==> src/rtl/usb2_ep0in_tx.sv <==
// usb2_ep0in_tx: EP0 IN packet reader.
// Reads up to 64 bytes from the EP0 IN RAM, which has a two-clock read latency.
// The bytes pass through a small skid FIFO to a tx_valid/tx_ready byte stream.
// Optional feature: define USB2_EP0IN_ZLP_EN to turn start with len=0 into a
// one-cycle tx_zlp request followed by a done pulse. By default, such a start
// is ignored and tx_zlp is tied low.
module usb2_ep0in_tx #(
    parameter int SKID_DEPTH = 4
) (
    input  logic       clk,
    input  logic       reset_n,
    input  logic       start,
    input  logic [6:0] len,
    input  logic       abort,
    output logic [5:0] rd_adr,
    input  logic [7:0] rd_dat_r,
    output logic       tx_valid,
    output logic [7:0] tx_data,
    output logic       tx_last,
    input  logic       tx_ready,
    output logic       tx_zlp,
    output logic       busy,
    output logic       done
);

    localparam int PW = (SKID_DEPTH > 1) ? $clog2(SKID_DEPTH) : 1;
    localparam int CW = $clog2(SKID_DEPTH + 1);

    localparam logic [1:0] S_IDLE  = 2'd0;
    localparam logic [1:0] S_FETCH = 2'd1;
    localparam logic [1:0] S_FLUSH = 2'd2;
    localparam logic [1:0] S_DONE  = 2'd3;

    logic [1:0]    state_reg;
    logic [6:0]    n_reg;
    logic [6:0]    iss_cnt_reg;
    logic [6:0]    acc_cnt_reg;
    logic [5:0]    adr_reg;
    logic          vld1_reg;
    logic          vld2_reg;
    logic          zlp_reg;
    logic [7:0]    fifo_mem [SKID_DEPTH];
    logic [PW-1:0] wr_ptr_reg;
    logic [PW-1:0] rd_ptr_reg;
    logic [CW-1:0] cnt_reg;

    logic [6:0]    len_clamp;
    logic [CW:0]   occ;
    logic          in_pkt;
    logic          abort_hit;
    logic          issue;
    logic          push;
    logic          pop;
    logic          fifo_empty;

    function automatic logic [PW-1:0] ptr_inc(input logic [PW-1:0] p);
        return (p == PW'(SKID_DEPTH - 1)) ? '0 : p + 1'b1;
    endfunction

    assign len_clamp  = (len > 7'd64) ? 7'd64 : len;
    assign fifo_empty = (cnt_reg == '0);
    assign in_pkt     = (state_reg == S_FETCH) || (state_reg == S_FLUSH);
    assign abort_hit  = abort && in_pkt;

    // Count stored bytes plus reads still in the RAM pipeline.
    // Counting every in-flight read keeps the FIFO from overflowing, even if
    // the transmitter stalls.
    assign occ   = {1'b0, cnt_reg} + {{CW{1'b0}}, vld1_reg} + {{CW{1'b0}}, vld2_reg};
    assign issue = (state_reg == S_FETCH) && !abort && (occ < (CW+1)'(SKID_DEPTH));
    assign push  = vld2_reg;
    assign pop   = !fifo_empty && tx_ready && !abort_hit;

    // The address goes to the RAM in the cycle the read is issued.
    // Otherwise rd_adr holds its last value, because the RAM has no read enable.
    assign rd_adr   = issue ? iss_cnt_reg[5:0] : adr_reg;
    assign tx_valid = !fifo_empty;
    assign tx_data  = fifo_empty ? 8'h00 : fifo_mem[rd_ptr_reg];
    assign tx_last  = tx_valid && (acc_cnt_reg == n_reg - 7'd1);
    assign busy     = in_pkt || zlp_reg;
    assign done     = (state_reg == S_DONE);
`ifdef USB2_EP0IN_ZLP_EN
    assign tx_zlp   = zlp_reg;
`else
    assign tx_zlp   = 1'b0;
`endif

    // Packet sequencer: handles start and abort, issues addresses, and completes the packet.
    always_ff @(posedge clk) begin
        if (!reset_n) begin
            state_reg   <= S_IDLE;
            n_reg       <= '0;
            iss_cnt_reg <= '0;
            adr_reg     <= '0;
            zlp_reg     <= 1'b0;
        end else begin
            case (state_reg)
                S_IDLE: begin
                    if (zlp_reg) begin
                        zlp_reg   <= 1'b0;
                        state_reg <= S_DONE;
                    end else if (start) begin
                        if (len_clamp != 7'd0) begin
                            n_reg       <= len_clamp;
                            iss_cnt_reg <= '0;
                            state_reg   <= S_FETCH;
                        end
`ifdef USB2_EP0IN_ZLP_EN
                        else begin
                            zlp_reg <= 1'b1;
                        end
`endif
                    end
                end
                S_FETCH: begin
                    if (abort) begin
                        state_reg <= S_DONE;
                    end else if (issue) begin
                        iss_cnt_reg <= iss_cnt_reg + 7'd1;
                        adr_reg     <= iss_cnt_reg[5:0];
                        if (iss_cnt_reg == n_reg - 7'd1) begin
                            state_reg <= S_FLUSH;
                        end
                    end
                end
                S_FLUSH: begin
                    if (abort) begin
                        state_reg <= S_DONE;
                    end else if (pop && tx_last) begin
                        state_reg <= S_DONE;
                    end
                end
                default: begin
                    state_reg <= S_IDLE;
                end
            endcase
        end
    end

    // Accept counter. It is cleared when a new packet is accepted, and tx_last is derived from it.
    always_ff @(posedge clk) begin
        if (!reset_n) begin
            acc_cnt_reg <= '0;
        end else if (state_reg == S_IDLE && !zlp_reg && start && len_clamp != 7'd0) begin
            acc_cnt_reg <= '0;
        end else if (pop) begin
            acc_cnt_reg <= acc_cnt_reg + 7'd1;
        end
    end

    // Two-stage valid pipeline that mirrors the RAM read latency.
    always_ff @(posedge clk) begin
        if (!reset_n || abort_hit) begin
            vld1_reg <= 1'b0;
            vld2_reg <= 1'b0;
        end else begin
            vld1_reg <= issue;
            vld2_reg <= vld1_reg;
        end
    end

    // Skid FIFO bookkeeping. An abort empties the FIFO in one cycle.
    always_ff @(posedge clk) begin
        if (!reset_n || abort_hit) begin
            wr_ptr_reg <= '0;
            rd_ptr_reg <= '0;
            cnt_reg    <= '0;
        end else begin
            if (push) begin
                wr_ptr_reg <= ptr_inc(wr_ptr_reg);
            end
            if (pop) begin
                rd_ptr_reg <= ptr_inc(rd_ptr_reg);
            end
            if (push && !pop) begin
                cnt_reg <= cnt_reg + 1'b1;
            end else if (!push && pop) begin
                cnt_reg <= cnt_reg - 1'b1;
            end
        end
    end

    // Skid FIFO storage. Captures RAM data as each read reaches stage 2.
    always_ff @(posedge clk) begin
        if (push) begin
            fifo_mem[wr_ptr_reg] <= rd_dat_r;
        end
    end

endmodule
==> config.mk <==
export PLATFORM = asap7
export DESIGN_NAME = usb2_ep0in_tx
export DESIGN_NICKNAME = d
export VERILOG_FILES = /design/src/rtl/usb2_ep0in_tx.sv
export SDC_FILE = /design/constraint.sdc
export NUM_CORES = 1
export LEC_CHECK = 0
export BUFFER_PORTS_ARGS = -buffer_cell BUFx2_ASAP7_75t_R
export CORE_MARGIN = 1.2
export CORE_UTILIZATION = 60
export CORNER = WC
export CTS_CLUSTER_SIZE = 28
export DETAILED_ROUTE_END_ITERATION = 12
export PLACE_DENSITY = 0.82
export SLEW_MARGIN = 0
export SYNTH_ARGS = -nofsm -noshare
export SYNTH_HDL_FRONTEND = slang
export SYNTH_SLANG_ARGS = --single-unit
==> constraint.sdc <==
# times in ps, capacitances in fF
create_clock -name clk -period 640 [get_ports clk]
set_clock_uncertainty 10 [all_clocks]
set_input_delay 32 -clock clk [delete_from_list [all_inputs] [get_ports clk]]
set_output_delay 32 -clock clk [all_outputs]
set_load 5 [all_outputs]
==> run_results.csv, run 1 <==
group,metric,value,unit
sta,setup-violations-final,0,
routing,wl_per_cell,1.64,um
floorplan,core,86.8,um2
floorplan,rows,34,
synthesis,syn_nets,445,
floorplan,ios,39,
cells_and_area,drive_above_1_share,0.419,
routing,drtIter0Drc,58,
synthesis,async_flop_share,0,
synthesis,synth_most_common_cell,"DFFHQNx1",
sta,relSlewSlack,0.269,
setup_path,crit_end,"tx_last",
global_route,grt_pass1_vias,3521,
power,p_leak,855,nW
cells_and_area,final_area,63.2,um2
synthesis,synth_top_area_cell,"DFFHQNx1",
synthesis,netlist_area,54.2,um2
power,switchingPower,0.0000941,W
cells_and_area,syn2layout_area_growth,16.7,%
synthesis,synth_top_area_share,0.388,
place,post-dp-hpwl,637,um
cells_and_area,top_register,"fifo_mem",
clock_network,clk_pin_slew,60,ps
synthesis,yosysUniqueCellTypes,33,
floorplan,dieWidth,11.9,um
clock_network,cts_tree,"done",
routing,drt_wl_total,933,um
setup_path,cp-end-kind,"primary output",
sta,maxSlewViolCount,0,
cells_and_area,antenna-diode-count,0,
global_route,grt_overflow,0,
setup_path,cp-startpoint,"n_reg[2]",
clock_network,cts_root_buf,"BUFx2",
sta,fin_hold_ws,5.60,ps
setup_path,cp.required,598,ps
synthesis,syn_inst,424,
global_route,grt_pass1_wl,1530,um
clock_network,cts_sinks,72,
synthesis,avgSynthCellArea,0.128,um2
sta,fin_crit_sh,0.966,
global_route,grt_util_all_layers,0.0827,
synthesis,ys_ff_latch,72,
setup_path,reg2reg_depth,7,
flow_run,maxCapViolCount,0,
floorplan,die_height,11.9,um
setup_path,timing.rr.start,"cnt_reg[1]",
power,netSwitchingFraction,0.280,
clock_network,cts_buffer_depth,2,
status,status,"finished clean",
place,place_area,56.3,um2
synthesis,ys_seq_area_frac,0.388,
sta,tightest_slew,234,ps
global_route,grt_max_degree,33,
cells_and_area,nets,517,
cells_and_area,largest_reg_flops,32,
setup_path,cp-start-kind,"flip-flop",
clock_network,ctsResizeCount,0,
routing,drc,0,
clock_network,numCtsBuffers,9,
routing,ant_nets,0,
setup_path,arrival,576,ps
power,p_comb_frac,0.276,
floorplan,start_util,0.624,
synthesis,synth_common_cells,"DFFHQNx1, INVx1, NAND2x1",
floorplan,design.die.area,142,um2
power,pwr-share-clk,0.323,
clock_network,h-tree-depth,3,
synthesis,netlist_top_cells_area,"DFFHQNx1, NAND2x1, XNOR2x2",
clock_network,clk_latency,99,ps
place,gp_congestion,0.545,
synthesis,yosys_warnings,1,
sta,period_needed,618,ps
setup_path,cp_max_fo,5,
setup_path,reg2reg_slack,90,ps
sta,finalHoldViolCount,0,
routing,vias_per_cell,6.56,
place,port_buffers,37,
power,seqPwrFrac,0.401,
synthesis,synth_top_flop_cell,"DFFHQNx1",
power,power.density,5310,nW/um2
setup_path,r2r-end,"iss_cnt_reg[6]",
routing,vias,3733,
power,peakVddDrop,0.00191,V
power,p_int,0.000241,W
setup_path,crit_type,"reg2out",
sta,fmax,1.62,GHz
worst_hold_path,hold_path_class,"in2reg",
routing,dr.pass1.iters,3,
-- layer usage --
| layer | routed length [um] | GRT usage | up-vias | part of all wire |
|---|---|---|---|---|
| M5 | 30 | 0.0291 | 0 | 0.032 |
| M4 | 61 | 0.0233 | 30 | 0.065 |
| M7 | 0 | 0 | - | 0 |
| M3 | 499 | 0.183 | 163 | 0.53 |
| M1 | - | - | 1548 | - |
| M2 | 342 | 0.164 | 1992 | 0.37 |
| M6 | 0 | 0 | 0 | 0 |
-- layout make-up --
cell class	instances	area (um2)
fill	428	23.6
multi-input combinational	276	28.6
sequential	72	21.0
tie	1	0.0437
tap	68	1.98
clock inverter	1	0.117
inverter	43	1.88
timing repair buffer	93	6.78
clock buffer	15	2.73
-- power by group through the flow --
stage / logic [W] / clock network, W / registers [W]
4_1_cts: 0.0000922 / 0.000108 / 0.000135
2_1_floorplan: 0.0000773 / 0 / 0.000138
6_report: 0.0000927 / 0.000108 / 0.000135
3_5_place_dp: 0.0000872 / 0 / 0.000140
5_1_grt: 0.0000970 / 0.000112 / 0.000136
3_3_place_gp: 0.0000863 / 0 / 0.000139
-- per-stage QoR --
step | power, W | std cells | utilization | setup TNS (ps) | setup slack, ps
4_1_cts | 0.000335 | 561 | 0.722 | 0 | 3.52
5_1_grt | 0.000344 | 569 | 0.728 | -1.09 | -1.09
3_3_place_gp | 0.000226 | 497 | 0.649 | 0 | 106
3_5_place_dp | 0.000227 | 497 | 0.649 | 0 | 99.1
6_report | 0.000336 | 569 | 0.728 | 0 | 21.7
2_1_floorplan | 0.000215 | 424 | - | 0 | 108
-- cell usage in the layout, fill, tap and decap left out, types with 2 or more instances in the layout --
master / n
OR5x2: 2
AND4x1: 3
NAND2x1: 39
AND5x1: 2
BUFx2: 102
AO211x2: 2
XNOR2x2: 16
OR2x2: 5
AO32x1: 6
AOI21x1: 6
OR3x1: 16
AND3x1: 28
XOR2x2: 6
AO21x1: 29
OAI21x1: 12
DFFHQNx1: 71
OA211x2: 21
BUFx24: 4
NOR2x1: 29
AND2x2: 21
OA21x2: 24
OR4x1: 2
INVx1: 43
-- critical path, cell delays in order (launching register included) --
cell and delay [ps]:
DFFHQNx1 94, AND4x1 76, AND3x1 71, XNOR2x2 66, XNOR2x2 41, OR3x1 58
NOR3x1 25, BUFx2 45
-- cell families (layout without fill, tap and decap cells) --
logic type	count (synthesis)	in the layout	synth area share
AOI/OAI and AO/OA	102	102	0.204
adders and majority gates	1	1	0.00377
buffers and inverters	75	152	0.0826
DFF	72	72	0.388
and+or+nand+nor	150	150	0.252
xor gates and xnor gates	23	23	0.0684
other	1	1	0.000808
-- timing repair --
action	in CTS	in global routing
hold buffers	45	7
endpoints found under the setup margin	1	1
setup buffers	3	1
endpoints found under the hold margin	51	15
-- how the worst min path moves through the flow --
| stage | start | endpoint | slack [ps] | cells after the start |
|---|---|---|---|---|
| 2_1_floorplan | rd_dat_r[0] | fifo_mem[0][0] | 35 | 1 |
| 3_3_place_gp | len[2] | n_reg[2] | 61 | 2 |
| 3_5_place_dp | len[0] | n_reg[0] | 61 | 2 |
| 4_1_cts | rd_dat_r[7] | fifo_mem[2][7] | 0.2 | 4 |
| 5_1_grt | rd_dat_r[2] | fifo_mem[2][2] | 2 | 4 |
| 6_report | rd_dat_r[2] | fifo_mem[0][2] | 6 | 4 |
No activity file was read; power rests on OpenSTA's default activity.
==> run 2, diff against run 1 <==
- PLACE_DENSITY: 0.82 -> 0.92
- SLEW_MARGIN: 0 -> default
==> run 2 against run 1 <==
Effect of this change: final area shrank 1.3%; non-clock buffer count shrank 1; count of clock-buffer cells in the layout shrank 2; total power down 9.9%; routed wire length is 4.0% higher; critical path type unchanged; hold slack gained 5.1 ps; register-to-register slack lost 9 ps; sequential cell count did not move; cell count shrank 0.18%.
==> run_results.csv, run 2 (synthesis gave the netlist of run 1 again) <==
group,metric,value,unit
status,status,"finished clean",
sta,fin_crit_sh,0.963,
clock_network,clk_latency,101,ps
routing,dr.pass1.iters,2,
power,peakVddDrop,0.00209,V
cells_and_area,seqCellArea,21.0,um2
setup_path,cp.required,598,ps
routing,drc,0,
global_route,m2_usage,0.165,
setup_path,crit_type,"reg2out",
power,p_int,0.000208,W
setup_path,cp-end-kind,"primary output",
sta,period_needed,617,ps
cells_and_area,fill_cells,382,
routing,vias,3769,
sta,finalHoldViolCount,0,
clock_network,cts_sinks,72,
place,dp_slack,99.7,ps
sta,fmax,1.62,GHz
floorplan,rows,34,
cells_and_area,largest_reg_flops,32,
power,p_leak,828,nW
sta,setup-violations-final,0,
place,post-dp-hpwl,638,um
floorplan,start_util,0.624,
power,pwr-share-clk,0.248,
floorplan,ios,39,
clock_network,clk_pin_slew,62,ps
global_route,grt_overflow,0,
clock_network,cts_tree,"done",
sta,rsz0062_at_grt,"false",
routing,drtIter0Drc,106,
global_route,grtUsagem4,0.0345,
floorplan,dieWidth,11.9,um
flow_run,maxCapViolCount,0,
global_route,grt_pass1_wl,1590,um
sta,maxSlewViolCount,0,
global_route,grt_pass1_vias,3624,
cells_and_area,final_cells,568,
cells_and_area,syn2layout_area_growth,15.1,%
setup_path,cp_max_fo,5,
sta,relSlewSlack,0.268,
routing,drt_wl_total,970,um
power,netSwitchingFraction,0.311,
global_route,m3_usage,0.196,
floorplan,die_height,11.9,um
sta,setup_ws,23.4,ps
clock_network,numCtsBuffers,9,
floorplan,design.die.area,142,um2
cells_and_area,nets,516,
cells_and_area,top_register,"fifo_mem",
floorplan,core,86.8,um2
place,gp_congestion,0.542,
power,power.density,4850,nW/um2
setup_path,cp-start-kind,"flip-flop",
sta,fin_tns_setup,0,ps
cells_and_area,antenna-diode-count,0,
power,p_comb_frac,0.306,
power,power,0.000303,W
routing,wl_per_cell,1.71,um
global_route,grt_max_degree,33,
setup_path,arrival,575,ps
global_route,busiest_layer,"M3",
clock_network,h-tree-depth,3,
sta,tightest_slew,234,ps
worst_hold_path,hold_path_class,"in2reg",
cells_and_area,final_cell_mix,"BUFx2, DFFHQNx1, INVx1",
cells_and_area,drive_above_1_share,0.420,
routing,vias_per_cell,6.64,
power,seqPwrFrac,0.446,
power,switchingPower,0.0000941,W
cells_and_area,layout_commonest_cell,"BUFx2",
place,placed_cells,497,
clock_network,cts_root_buf,"BUFx2",
clock_network,cts_buffer_depth,2,
routing,ant_nets,0,
place,port_buffers,37,
setup_path,reg2reg_slack,80,ps
cells_and_area,multi_input_area,28.7,um2
global_route,grt_util_all_layers,0.0865,
run 2: layer usage:
layer,part of all wire,vias up,wire [um]
M2,0.35,2027,337
M3,0.54,168,527
M7,0,-,0
M1,-,1546,-
M4,0.087,28,84
M6,0,0,0
M5,0.022,0,21
run 2: per-stage QoR:
| stage | instance area (um2) | hold slack, ps | utilization |
|---|---|---|---|
| after global routing | 62.3 | 1.58 | 0.719 |
| after CTS | 61.5 | 0.0459 | 0.709 |
| final | 62.3 | 10.7 | 0.719 |
| after global placement | 56.3 | 61.0 | 0.649 |
| after detailed placement | 56.3 | 60.7 | 0.649 |
| after floorplan | 54.2 | 34.7 | - |
run 2: path summary, 6_finish.rpt:
kind,endpoint,start,cells past startpoint
setup / recovery,tx_last,n_reg[2],7
hold / removal,fifo_mem[1][3],rd_dat_r[3],4
setup reg to reg,iss_cnt_reg[6],push,7
hold reg to reg,flip-flop,rd_ptr_reg[1],2
run 2: final cells by class:
cell class,instances,share of cell area
clock inverters,3,0.00842
multi-input cells,276,0.460
well taps,68,0.0318
clock buffers,13,0.0246
flip-flops and latches,72,0.337
repair buffers,92,0.108
tie cells,1,0.000702
inverters,43,0.0302
run 2: power groups by stage:
stage	clock network, W	registers (W)	logic, W
after floorplan	0	0.000138	0.0000773
after global placement	0	0.000139	0.0000863
after detailed placement	0	0.000140	0.0000873
after CTS	0.0000753	0.000135	0.0000913
after global routing	0.0000792	0.000136	0.0000970
final	0.0000751	0.000135	0.0000926
run 2: timing repair:
action                     CTS  global route
gates resized for setup      0             1
cloned                       0             0
hold endpoints to repair    52            22
setup buffers                3             2
hold buffers                41             9
setup endpoints to repair    1             1
run 2: critical path: stages, from the launching register on:
cell and delay [ps]:
DFFHQNx1 98, AND4x1 77, AND3x2 66, XNOR2x2 60
XNOR2x2 40, OR3x1 58, NOR3x1 27, BUFx2 47
